<file path="config.mk">
export PLATFORM = ihp-sg13g2
export DESIGN_NAME = id_stage
export DESIGN_NICKNAME = d
export VERILOG_FILES = /design/src/rtl/id_stage_pkg.sv /design/src/rtl/id_stage_control.sv /design/src/rtl/id_stage.sv
export SDC_FILE = /design/constraint.sdc
export NUM_CORES = 1
export LEC_CHECK = 0
export BUFFER_PORTS_ARGS = -buffer_cell sg13g2_buf_4
export CAP_MARGIN = 20
export CORE_MARGIN = 20
export CORE_UTILIZATION = 40
export CTS_CLUSTER_SIZE = 6
export DETAILED_ROUTE_END_ITERATION = 10
export GPL_ROUTABILITY_DRIVEN = 1
export HOLD_SLACK_MARGIN = 0.05
export PLACE_DENSITY_LB_ADDON = 0.1
export SLEW_MARGIN = 10
export SYNTH_ARGS = -nofsm -noshare
export SYNTH_HDL_FRONTEND = slang
export SYNTH_HIERARCHICAL = 1
export SYNTH_SLANG_ARGS = --single-unit
</file>
<file path="constraint.sdc">
create_clock -name clk -period 10.1 [get_ports clk]
set_input_delay 2.525 -clock clk [delete_from_list [all_inputs] [get_ports clk]]
set_output_delay 2.525 -clock clk [all_outputs]
set_load 0.05 [all_outputs]
</file>
<file path="src/rtl/id_stage_pkg.sv">
// Shared decode encodings for the ID stage: opcodes, operand-mux selects,
// next-pc selects, ALU control codes and the registered stage payload.
package id_stage_pkg;

  localparam logic [5:0] OP_RTYPE = 6'h00;
  localparam logic [5:0] OP_ADDI  = 6'h01;
  localparam logic [5:0] OP_ANDI  = 6'h02;
  localparam logic [5:0] OP_ORI   = 6'h03;
  localparam logic [5:0] OP_LW    = 6'h04;
  localparam logic [5:0] OP_SW    = 6'h05;
  localparam logic [5:0] OP_BEQ   = 6'h06;
  localparam logic [5:0] OP_BNE   = 6'h07;
  localparam logic [5:0] OP_J     = 6'h08;
  localparam logic [5:0] OP_JR    = 6'h0A;
  localparam logic [5:0] OP_RET   = 6'h0B;

  typedef enum logic [1:0] {A_PC = 2'd0, A_PC1 = 2'd1, A_REG = 2'd2, A_ZERO = 2'd3} a_sel_t;
  typedef enum logic [1:0] {B_IMM = 2'd0, B_REG = 2'd1, B_IMM4 = 2'd2, B_ZERO = 2'd3} b_sel_t;
  typedef enum logic [2:0] {PC_SEQ = 3'd0, PC_BR = 3'd1, PC_JMP = 3'd2, PC_JR = 3'd3,
                            PC_STK = 3'd4} pc_sel_t;
  typedef enum logic [2:0] {ALU_ADD = 3'd0, ALU_SUB = 3'd1, ALU_AND = 3'd2, ALU_OR = 3'd3,
                            ALU_FUNC = 3'd4, ALU_BRCMP = 3'd5} alu_t;

  // Everything the stage register holds; an all-zero value is a bubble.
  typedef struct packed {
    logic        valid;
    logic [1:0]  a_sel;
    logic [1:0]  b_sel;
    logic [2:0]  pc_sel;
    logic [2:0]  alu;
    logic [5:0]  func;
    logic [31:0] data_a;
    logic [31:0] data_b;
    logic [31:0] pc;
    logic [31:0] pc_1;
    logic [31:0] imm;
    logic [31:0] imm4;
  } id_out_t;

  function automatic logic [31:0] sext16(input logic [15:0] v);
    return {{16{v[15]}}, v};
  endfunction

endpackage

</file>
<file path="src/rtl/id_stage_control.sv">
// Combinational instruction decoder: operand/pc selects, ALU control,
// source-register usage for hazard detection and immediate generation.
module control_decoder
  import id_stage_pkg::*;
(
  input  logic [31:0] instr,
  output logic [1:0]  a_sel,
  output logic [1:0]  b_sel,
  output logic [2:0]  alu,
  output logic [5:0]  func,
  output logic [2:0]  pc_sel,
  output logic        illegal,
  output logic        uses_rs,
  output logic        uses_rt,
  output logic [31:0] imm,
  output logic [31:0] imm4
);

  logic [5:0] op;
  assign op = instr[31:26];

  always_comb begin
    a_sel   = A_ZERO;
    b_sel   = B_ZERO;
    alu     = ALU_ADD;
    func    = 6'd0;
    pc_sel  = PC_SEQ;
    illegal = 1'b0;
    uses_rs = 1'b0;
    uses_rt = 1'b0;
    case (op)
      OP_RTYPE: begin
        a_sel = A_REG; b_sel = B_REG; alu = ALU_FUNC; func = instr[5:0];
        uses_rs = 1'b1; uses_rt = 1'b1;
      end
      OP_ADDI, OP_LW: begin
        a_sel = A_REG; b_sel = B_IMM; uses_rs = 1'b1;
      end
      OP_SW: begin
        a_sel = A_REG; b_sel = B_IMM; uses_rs = 1'b1; uses_rt = 1'b1;
      end
      OP_ANDI: begin
        a_sel = A_REG; b_sel = B_IMM; alu = ALU_AND; uses_rs = 1'b1;
      end
      OP_ORI: begin
        a_sel = A_REG; b_sel = B_IMM; alu = ALU_OR; uses_rs = 1'b1;
      end
      OP_BEQ, OP_BNE: begin
        a_sel = A_REG; b_sel = B_REG; alu = ALU_BRCMP; pc_sel = PC_BR;
        uses_rs = 1'b1; uses_rt = 1'b1;
      end
      OP_J: begin
        a_sel = A_ZERO; b_sel = B_IMM; pc_sel = PC_JMP;
      end
      OP_JR: begin
        a_sel = A_REG; b_sel = B_ZERO; pc_sel = PC_JR; uses_rs = 1'b1;
      end
      OP_RET: begin
        a_sel = A_ZERO; b_sel = B_ZERO; pc_sel = PC_STK;
      end
      default: illegal = 1'b1;
    endcase
  end

  // J carries an unsigned 26-bit target; everything else a signed 16-bit offset.
  always_comb begin
    imm  = (op == OP_J) ? {6'd0, instr[25:0]} : sext16(instr[15:0]);
    imm4 = 32'($signed(imm) >>> 2);
  end

endmodule

</file>
<file path="src/rtl/id_stage.sv">
// Decode stage: one register stage between fetch and EX, with load-use
// bubble insertion, hold/flush handling and a sticky illegal-opcode flag.
module id_stage
  import id_stage_pkg::*;
(
  input  logic        clk,
  input  logic        reset,
  input  logic [31:0] instr,
  input  logic [31:0] pc,
  input  logic [31:0] pc_1,
  input  logic        instr_valid,
  input  logic [31:0] rs_data,
  input  logic [31:0] rt_data,
  input  logic        hold,
  input  logic        flush,
  output logic [31:0] data_a,
  output logic [31:0] data_b,
  output logic [31:0] pc_out,
  output logic [31:0] pc_1_out,
  output logic [31:0] immediate,
  output logic [31:0] immediate_div_4,
  output logic [1:0]  data_a_select,
  output logic [1:0]  data_b_select,
  output logic [2:0]  pc_select,
  output logic [2:0]  alu_control,
  output logic [5:0]  func,
  output logic        out_valid,
  output logic        stall_req,
  output logic        illegal_op
);

  logic [1:0]  dec_a_sel, dec_b_sel;
  logic [2:0]  dec_alu, dec_pc_sel;
  logic [5:0]  dec_func;
  logic        dec_illegal, dec_uses_rs, dec_uses_rt;
  logic [31:0] dec_imm, dec_imm4;

  control_decoder u_dec (
    .instr   (instr),
    .a_sel   (dec_a_sel),
    .b_sel   (dec_b_sel),
    .alu     (dec_alu),
    .func    (dec_func),
    .pc_sel  (dec_pc_sel),
    .illegal (dec_illegal),
    .uses_rs (dec_uses_rs),
    .uses_rt (dec_uses_rt),
    .imm     (dec_imm),
    .imm4    (dec_imm4)
  );

  logic [4:0] rs, rt;
  assign rs = instr[25:21];
  assign rt = instr[20:16];

  id_out_t    q, d_load;
  logic       prev_load;
  logic [4:0] prev_rt;

  // r0 never creates a dependence, so prev_rt==0 suppresses the stall.
  assign stall_req = instr_valid && prev_load && (prev_rt != 5'd0) &&
                     ((dec_uses_rs && (rs == prev_rt)) || (dec_uses_rt && (rt == prev_rt)));

  always_comb begin
    d_load        = '0;
    d_load.valid  = 1'b1;
    d_load.a_sel  = dec_a_sel;
    d_load.b_sel  = dec_b_sel;
    d_load.pc_sel = dec_pc_sel;
    d_load.alu    = dec_alu;
    d_load.func   = dec_func;
    d_load.data_a = rs_data;
    d_load.data_b = rt_data;
    d_load.pc     = pc;
    d_load.pc_1   = pc_1;
    d_load.imm    = dec_imm;
    d_load.imm4   = dec_imm4;
  end

  always_ff @(posedge clk or posedge reset) begin
    if (reset) begin
      q          <= '0;
      prev_load  <= 1'b0;
      prev_rt    <= 5'd0;
      illegal_op <= 1'b0;
    end else if (flush) begin
      q         <= '0;
      prev_load <= 1'b0;
      prev_rt   <= 5'd0;
    end else if (hold) begin
      q <= q;
    end else if (stall_req || !instr_valid || dec_illegal) begin
      q         <= '0;
      prev_load <= 1'b0;
      prev_rt   <= 5'd0;
      if (instr_valid && dec_illegal) illegal_op <= 1'b1;
    end else begin
      q         <= d_load;
      prev_load <= (instr[31:26] == OP_LW);
      prev_rt   <= rt;
    end
  end

  assign out_valid       = q.valid;
  assign data_a_select   = q.a_sel;
  assign data_b_select   = q.b_sel;
  assign pc_select       = q.pc_sel;
  assign alu_control     = q.alu;
  assign func            = q.func;
  assign data_a          = q.data_a;
  assign data_b          = q.data_b;
  assign pc_out          = q.pc;
  assign pc_1_out        = q.pc_1;
  assign immediate       = q.imm;
  assign immediate_div_4 = q.imm4;

endmodule

</file>
==> impl_metrics.py, run 1 <==
metrics = {
    "die": {
        "io_pins": 376,
        "die-area_um2": 62420,
        "die_h_um": 249.8,
        "start_util": 0.4123,
        "coreArea_um2": 42720,
        "taps": 0,
        "die_w_um": 249.8,
        "row_count": 54,
    },
    "clock_network": {
        "postCtsResizedCells": 0,
        "cts_buffer_depth": 3,
        "clock-root-buffer": "buf_8",
        "clk_latency_ns": 0.30,
        "numCtsBuffers": 45,
        "postCtsSetupBuffers": 0,
        "htree_levels": 3,
        "clkSinkCount": 216,
        "cts_tree": "built",
        "clk_pin_slew_ns": 0.02,
        "cts_hold_buf": 0,
    },
    "sta": {
        "max_freq_mhz": 165.9,
        "rsz0062_at_grt": "false",
        "finalHoldViolCount": 0,
        "finalCriticalPeriod_ns": 6.028,
        "final.setup_skew_ns": 0.01134,
        "finalMaxSlewViolations": 0,
        "holdWs_ns": 0.2805,
        "finalCritPeriodShare": 0.5969,
        "max_slew_margin": 0.8959,
        "setup_tns_ns": 0,
        "tightest_slew_ns": 0.2610,
        "fanout_violations": 0,
        "setup_viol": 0,
    },
    "route": {
        "ant_nets": 0,
        "num_vias": 7841,
        "routedWlPerCell_um": 29.12,
        "wirelength_um": 43070,
        "viasPerCell": 5.302,
        "initialDrtViolationCount": 256,
        "drc_errors": 0,
        "dr.pass1.iters": 5,
    },
    "placed_design": {
        "place_hpwl_um": 35530,
        "gp_routability_congestion": 0.6066,
        "port_buffers": 375,
    },
    "synth": {
        "synthSimpleGateAreaFrac": 0.1131,
        "synth_nets": 1217,
        "ys_ff_latch": 216,
        "synth_cells": 1052,
        "synthMuxAreaShare": 0.01144,
        "ys_types": 29,
        "synthTopCellsByCount": "nand2_1 (221), inv_1 (219), o21ai_1 (218)",
        "synth_xor_area_frac": 0.008242,
        "synth_top_area_cell": "dfrbpq_1",
        "synth_compound_area_frac": 0.1177,
        "ys_seq_area_frac": 0.6008,
        "synth_top_area_frac": 0.6008,
        "synth.most_common_cell": "nand2_1",
        "syn_area_per_cell_um2": 16.74,
        "yosysWarnings": 4,
        "synth_ff_type": "dfrbpq_1",
        "synth_area_um2": 17610,
        "synth_comb_area_leader": "buffers and inverters",
        "synthTopCellsByArea": "dfrbpq_1 (60%), o21ai_1 (11%), nand2_1 (9.1%)",
    },
    "worst_setup_path": {
        "regToRegEndpoint": "data_a[19]$_DFFE_PP0P_",
        "path_class": "primary input to primary output",
        "cp.depth": 8,
        "worstReg2RegStart": "prev_rt[1]$_DFFE_PP0P_",
        "r2r_cells": 11,
        "critPathTopFamily": "simple AND/OR/NAND/NOR gates",
        "required_ns": 7.58,
        "critPathMaxStageDelay_ns": 0.25,
        "cp_slowest_cell": "or3_2",
        "start_kind": "primary input",
        "path_cells": "buf_4 -> buf_1 -> or3_2 -> a21oi_1 -> and2_1 -> a22oi_1 -> nor2_1 -> buf_4",
        "cp_max_fo": 8,
        "reg2reg_setup_slack_ns": 7.86,
        "crit_top_cell": "buf_4",
        "cp-end-kind": "primary output",
        "crit_arrival_ns": 3.50,
        "cp.buffers_inverters": 3,
    },
    "hold_path": {
        "min-delay-start": "immediate_div_4[18]$_DFFE_PP0P_",
        "worst_hold_path.endpoint": "immediate_div_4[18]$_DFFE_PP0P_",
        "holdPathStages": 2,
        "min_path_type": "flip-flop to flip-flop",
    },
    "layout": {
        "multi_input_area_um2": 4413,
        "regArea_um2": 10580,
        "final_nets": 1642,
        "area.growth.synth_to_final_pct": 38.93,
        "layout-drive-gt1-share": 0.2907,
        "final_util": 0.5728,
        "nFillCells": 2299,
        "antennaDiodeCount": 0,
    },
    "run": {
        "drv_cap": 0,
    },
    "global_routing": {
        "grt-ovfl-total": 0,
        "grt_pass1_vias": 8534,
        "grt_usage": 0.09003,
        "grt_max_degree": 9,
        "grt_pass1_wl_um": 63710,
        "antenna_found_initial": 0,
    },
    "pwr": {
        "max-vdd-ir-drop_v": 0.003946,
        "pwr_density_cell_nw_per_um2": 90.06,
        "power.leakage_nw": 1344,
    },
    "run_status": {
        "status": "finished clean",
    },
}
==> per-layer routing <==
layer	vias up	GRT usage	wire [um]	share of wire
Metal4	4	0.0007723	521	0.012
Metal5	-	0	15	0.00035
Metal1	4193	-	-	-
Metal3	68	0.1565	20880	0.48
Metal2	3576	0.2078	21660	0.50
==> cell usage in the layout, fill, tap and decap left out, types with 3 or more instances in the layout <==
master      n
buf_4     375
nand2_1   221
inv_1     219
o21ai_1   218
dfrbpq_1  216
buf_1     111
buf_16     40
mux2_1     10
nor2_1      9
buf_8       9
xor2_1      8
and2_1      8
nor3_1      4
a21oi_1     4
nand2b_1    3
nor2b_1     3
or2_1       3
a21o_1      3
==> tightest hold or removal path, stage by stage, from the launching register on <==
cell and delay (ns):
dfrbpq_1 0.17, nand2_1 0.04, o21ai_1 0.04
==> stage by stage <==
step	setup WS [ns]	power, mW	instance area, um^2	instances
after global routing	4.020	2.255	24470	1479
after detailed placement	4.082	1.294	22440	1430
final	4.072	2.204	24470	1479
after floorplan	3.710	1.249	17610	1052
after global placement	4.103	1.294	22440	1430
after CTS	4.079	2.214	24470	1479
==> cell families after synthesis <==
group | after synthesis
buf+inv | 327
simple gates | 260
compound gates | 227
flops | 216
mux | 11
xor+xnor | 10
other cells | 1
==> where the power goes <==
group	internal [mW]	switching, mW	total, mW
Combinational	0.0509	0.0603	0.111
Sequential	1.17	0.00327	1.17
Clock	0.637	0.281	0.919
Total	1.86	0.344	2.20
==> flip-flops by register name, indices dropped and copies added (netlist names), 2 cells and up <==
register and count:
pc_out 32, data_b 32, immediate_div_4 32, pc_select 3
prev_rt 5, data_a_select 2, pc_1_out 32, data_a 32
func 6, alu_control 3, immediate 32, data_b_select 2
==> layout make-up <==
type                            count  area share
Sequential cell                   216      0.4324
Timing Repair Buffer              486      0.2554
Multi-Input combinational cell    508      0.1803
Clock buffer                       49     0.08283
Inverter                          219     0.04872
Tie cell                            1   0.0002966
==> how the worst max path moves through the flow <==
stage              start                          to  slack (ns)
2_1_floorplan      reset  alu_control[0]$_DFFE_PP0P_        3.71
3_3_place_gp   instr[27]                   stall_req        4.10
4_1_cts        instr[27]                   stall_req        4.08
5_1_grt        instr[27]                   stall_req        4.02
3_5_place_dp   instr[27]                   stall_req        4.08
6_report       instr[27]                   stall_req        4.07
Note: power is estimated with default switching activity, not from simulation.
==> run 2: changes to the inputs <==
Settings changed: ABC_AREA from default to 1.
Clock period 10.1 ns to 6.2 ns, I/O delays scaled along.
==> run 2 against run 1 <==
Highest routed layer is now Metal4. Largest power group unchanged. Worst hold slack improved by 0.0025 ns. Critical path depth rose by 5. Synthesized area rose by 1.7%. Die area rose by 1.5%. Non-clock buffer count rose by 28.
==> impl_metrics.py, run 2 <==
metrics = {
    "run_status": {
        "status": "finished clean",
    },
    "worst_setup_path": {
        "start_kind": "primary input",
        "critPathMaxStageDelay_ns": 0.36,
        "regToRegEndpoint": "data_a[0]$_DFFE_PP0P_",
        "worstReg2RegStart": "prev_rt[1]$_DFFE_PP0P_",
        "cp_max_fo": 8,
        "startpoint": "instr[30]",
        "path_cells": "buf_4 -> nor2_2 -> nand3_1 -> nand2_2 -> nor3_1 -> inv_1 -> nand2_1 -> nor2_1 -> nand3_1 -> nand2_1 -> nand2_2 -> inv_1 -> buf_4",
        "path_class": "primary input to primary output",
        "r2r_cells": 14,
        "reg2reg_setup_slack_ns": 4.12,
        "cp.buffers_inverters": 4,
        "critPathTopFamily": "simple AND/OR/NAND/NOR gates",
        "cp-end-kind": "primary output",
        "required_ns": 4.65,
        "crit_arrival_ns": 2.98,
        "cp_slowest_cell": "nand3_1",
    },
    "clock_network": {
        "postCtsSetupBuffers": 0,
        "cts_hold_buf": 0,
        "cts_tree": "built",
        "htree_levels": 3,
        "postCtsResizedCells": 0,
        "cts_buffer_depth": 3,
        "clk_latency_ns": 0.30,
        "clkSinkCount": 216,
        "clk_pin_slew_ns": 0.02,
        "numCtsBuffers": 45,
        "clock-root-buffer": "buf_8",
    },
    "placed_design": {
        "placed_cell_area_um2": 23040,
        "post-place-ws_ns": 1.655,
        "place_hpwl_um": 37620,
        "gp_routability_congestion": 0.6149,
        "port_buffers": 375,
    },
    "route": {
        "num_vias": 8429,
        "routedWlPerCell_um": 29.58,
        "initialDrtViolationCount": 335,
        "ant_nets": 0,
        "dr.pass1.iters": 4,
        "drc_errors": 0,
        "viasPerCell": 5.473,
        "wirelength_um": 45560,
    },
    "sta": {
        "final.setup_skew_ns": 0.008028,
        "fanout_violations": 0,
        "finalHoldViolCount": 0,
        "tightest_slew_ns": 0.3738,
        "setup_slack_ns": 1.667,
        "finalCritPeriodShare": 0.7312,
        "finalMaxSlewViolations": 0,
        "max_freq_mhz": 220.6,
        "holdWs_ns": 0.2829,
        "setup_tns_ns": 0,
        "setup_viol": 0,
        "max_slew_margin": 0.8509,
        "finalCriticalPeriod_ns": 4.533,
        "rsz0062_at_grt": "false",
    },
    "layout": {
        "nFillCells": 2355,
        "layout-drive-gt1-share": 0.2812,
        "antennaDiodeCount": 0,
        "design_area_um2": 25070,
        "final_nets": 1703,
        "mostFrequentLayoutCells": "nand2_1 (450), buf_4 (375), nand3_1 (224), dfrbpq_1 (216), buf_1 (138)",
        "final_common_cell": "nand2_1",
        "area.growth.synth_to_final_pct": 39.91,
    },
    "synth": {
        "synth_cells": 1106,
        "synth_ff_type": "dfrbpq_1",
        "synth_top_area_frac": 0.5906,
        "synthTopCellsByArea": "dfrbpq_1 (59%), nand2_1 (18%), nand3_1 (11%)",
        "synth_area_um2": 17920,
        "synth_nets": 1271,
        "ys_ff_latch": 216,
        "yosysWarnings": 4,
        "synth.most_common_cell": "nand2_1",
        "ys_types": 22,
        "synth_top_area_cell": "dfrbpq_1",
        "synthTopCellsByCount": "nand2_1 (450), nand3_1 (224), dfrbpq_1 (216)",
        "ys_seq_area_frac": 0.5906,
        "syn_area_per_cell_um2": 16.20,
    },
    "hold_path": {
        "worst_hold_path.endpoint": "illegal_op$_DFFE_PP0P_",
        "holdPathStages": 1,
        "min-delay-start": "illegal_op$_DFFE_PP0P_",
        "min_path_type": "flip-flop to flip-flop",
    },
    "die": {
        "io_pins": 376,
        "die_w_um": 251.6,
        "die_h_um": 251.6,
        "start_util": 0.4081,
        "row_count": 55,
        "coreArea_um2": 43910,
        "taps": 0,
        "die-area_um2": 63330,
    },
    "pwr": {
        "pwr_density_cell_nw_per_um2": 143.1,
        "max-vdd-ir-drop_v": 0.004670,
        "power.leakage_nw": 1381,
        "p_total_mw": 3.588,
    },
    "global_routing": {
        "grt_pass1_wl_um": 67770,
        "grt_max_degree": 9,
        "grt_usage": 0.09418,
        "grt-ovfl-total": 0,
        "grt_pass1_vias": 9255,
        "antenna_found_initial": 0,
    },
    "run": {
        "drv_cap": 0,
    },
}
run 2: changes by cell type after synthesis, moves of 11 or more:
cell and change:
buf_16 -11, buf_2 +25, inv_1 -193, nand2_1 +229
nand3_1 +223, o21ai_1 -207
run 2: metal layers:
metal	track usage	vias to the layer above	wire length, um
Metal4	0.0005534	0	609
Metal3	0.1647	65	22080
Metal5	0	-	0
Metal1	-	4520	-
Metal2	0.2162	3844	22860
run 2: worst max path at each step:
stage	cells after the start	slack, ns	to
after floorplan	1	0.78	alu_control[0]$_DFFE_PP0P_
after global placement	13	1.73	stall_req
after detailed placement	13	1.65	stall_req
after CTS	13	1.66	stall_req
after global routing	13	1.51	stall_req
final	13	1.67	stall_req
run 2: cells by family after synthesis:
kind of cell | Yosys count | synth area share
flops | 216 | 0.5906
simple gates | 715 | 0.3159
buf+inv | 157 | 0.08294
compound gates | 12 | 0.006076
xor+xnor | 5 | 0.004051
other cells | 1 | 0.0004051
run 2: through the flow:
stage               instances    util
global placement         1491  0.5248
CTS                      1540  0.5709
global route             1540  0.5709
floorplan                1106       -
detailed placement       1491  0.5248
finish                   1540  0.5709
run 2: report_power, final:
group	switching, mW	internal [mW]	total (mW)
sequential	0.00646	1.91	1.92
combinational	0.0953	0.0804	0.176
clock	0.457	1.04	1.50
total	0.559	3.03	3.59
run 2: cell type report:
class / instances / area (um^2) / share of cell area
flip-flops and latches: 216 / 10580 / 0.4221
tie cells: 1 / 7.258 / 0.0002895
clock buffers: 49 / 2027 / 0.08085
repair buffers: 514 / 6454 / 0.2575
inverters: 28 / 156.0 / 0.006225
multi-input cells: 732 / 5842 / 0.2331
==> run 3: changes to the inputs <==
Clock period 6.2 ns to 4.2 ns, I/O delays scaled along.
==> run 3 against run 2 <==
Cell count increased by 0.39%. Total power increased by 48%. Register-to-register slack got worse by 1.8 ns. Clock power increased by 47%. Via count increased by 1.6%. Non-clock buffer count increased by 6. Die area unchanged. First-iteration DRC count decreased by 12%. Largest cell class unchanged. Largest power group unchanged.
==> impl_metrics.py, run 3 (synthesized netlist as in run 2, its figures left out) <==
metrics = {
    "sta": {
        "tightest_slew_ns": 0.5570,
        "setup_viol": 0,
        "final.setup_skew_ns": 0.004905,
        "fanout_violations": 0,
        "finalCritPeriodShare": 0.8006,
        "setup_tns_ns": 0,
        "finalHoldViolCount": 0,
        "max_slew_margin": 0.7778,
        "max_freq_mhz": 297.4,
        "finalCriticalPeriod_ns": 3.363,
        "rsz0062_at_grt": "false",
        "finalMaxSlewViolations": 0,
    },
    "global_routing": {
        "grt_pass1_vias": 9361,
        "grt_usage": 0.09487,
        "antenna_found_initial": 0,
        "grt_pass1_wl_um": 68410,
        "grt_max_degree": 9,
        "grt-ovfl-total": 0,
    },
    "layout": {
        "final_common_cell": "nand2_1",
        "layout-drive-gt1-share": 0.2833,
        "antennaDiodeCount": 0,
        "mostFrequentLayoutCells": "nand2_1 (450), buf_4 (375), nand3_1 (224), dfrbpq_1 (216), buf_1 (140)",
        "final_nets": 1709,
        "area.growth.synth_to_final_pct": 40.20,
        "design_area_um2": 25120,
    },
    "worst_setup_path": {
        "cp_max_fo": 8,
        "path_class": "primary input to primary output",
        "crit_arrival_ns": 2.31,
        "cp-end-kind": "primary output",
        "start_kind": "primary input",
        "reg2reg_setup_slack_ns": 2.33,
        "r2r_cells": 12,
        "worstReg2RegStart": "prev_rt[1]$_DFFE_PP0P_",
        "regToRegEndpoint": "data_a[21]$_DFFE_PP0P_",
        "required_ns": 3.15,
    },
    "hold_path": {
        "holdPathStages": 1,
        "worst_hold_path.endpoint": "illegal_op$_DFFE_PP0P_",
        "min-delay-start": "illegal_op$_DFFE_PP0P_",
        "min_path_type": "flip-flop to flip-flop",
    },
    "pwr": {
        "pwr_density_cell_nw_per_um2": 211.0,
        "max-vdd-ir-drop_v": 0.01233,
        "power.leakage_nw": 1372,
    },
    "route": {
        "viasPerCell": 5.540,
        "drc_errors": 0,
        "dr_wl_metal4_um": 584,
        "drt-metal2-wl_um": 22790,
        "ant_nets": 0,
        "route.metal3.wl_um": 22470,
        "dr.pass1.iters": 4,
        "num_vias": 8565,
        "wirelength_um": 45890,
        "initialDrtViolationCount": 294,
        "routedWlPerCell_um": 29.68,
    },
    "clock_network": {
        "clkSinkCount": 216,
        "clk_latency_ns": 0.30,
        "clock-root-buffer": "buf_8",
        "postCtsSetupBuffers": 0,
        "numCtsBuffers": 45,
        "postCtsResizedCells": 0,
        "cts_buffer_depth": 3,
        "cts_hold_buf": 0,
        "htree_levels": 3,
        "clk_pin_slew_ns": 0.02,
        "cts_tree": "built",
    },
    "die": {
        "coreArea_um2": 43910,
        "die_w_um": 251.6,
        "taps": 0,
        "io_pins": 376,
        "die-area_um2": 63330,
        "start_util": 0.4081,
        "row_count": 55,
        "die_h_um": 251.6,
    },
    "run": {
        "drv_cap": 0,
    },
    "placed_design": {
        "gp_routability_congestion": 0.6221,
        "placed_cell_area_um2": 23090,
        "port_buffers": 375,
        "place_hpwl_um": 37840,
    },
    "run_status": {
        "status": "finished clean",
    },
}
run 3: cell count changes in the layout (fill, tap and decap cells not counted), sizes merged:
cell / before / now
buf: 563 / 569
run 3: how the worst max path moves through the flow:
stage                    from                     end  depth (start not counted)
global route        instr[27]               stall_req                         14
global placement    instr[30]  data_b[14]$_DFFE_PP0P_                         12
floorplan           instr[30]               stall_req                         14
detailed placement  instr[30]  data_b[14]$_DFFE_PP0P_                         12
finish              instr[27]               stall_req                         14
CTS                 instr[27]               stall_req                         14
run 3: final cells by class:
class,instances,area (um^2)
fillers,2404,18790
flip-flops and latches,216,10580
repair buffers,520,6505
multi-input cells,732,5842
clock buffers,49,2027
inverters,28,157.9
tie cells,1,7.258
run 3: per-stage QoR:
| step | cells | total power [mW] | hold WS [ns] | util | setup slack [ns] |
|---|---|---|---|---|---|
| after floorplan | 1106 | 2.974 | 0.2715 | - | 0.9704 |
| after global placement | 1497 | 3.112 | 0.2765 | 0.5260 | 0.7721 |
| after detailed placement | 1497 | 3.113 | 0.2813 | 0.5260 | 0.7446 |
| after CTS | 1546 | 5.324 | 0.2878 | 0.5721 | 0.8169 |
| after global routing | 1546 | 5.425 | 0.3035 | 0.5721 | 0.6112 |
| final | 1546 | 5.300 | 0.2860 | 0.5721 | 0.8374 |
run 3: routing by layer:
layer	GRT usage	vias up	part of all wire
Metal1	-	4542	-
Metal2	0.2154	3933	0.50
Metal3	0.1678	88	0.49
Metal4	0.0005534	2	0.013
Metal5	0	-	0.0011
run 3: critical path: stages:
cell and delay, ns:
buf_4 0.07, nor2_1 0.12, nand3_1 0.10, buf_1 0.17, nand2_2 0.08, nor3_1 0.08, inv_1 0.04, nand2_1 0.05
nor2_1 0.07, nand3_1 0.08, nand2_1 0.05, nand2_2 0.14, inv_1 0.07, buf_4 0.14
run 3: power breakdown:
group / total (mW) / internal, mW / switching [mW]
Clock: 2.21 / 1.53 / 0.677
Combinational: 0.262 / 0.119 / 0.142
Sequential: 2.83 / 2.82 / 0.00972
Total: 5.30 / 4.47 / 0.829
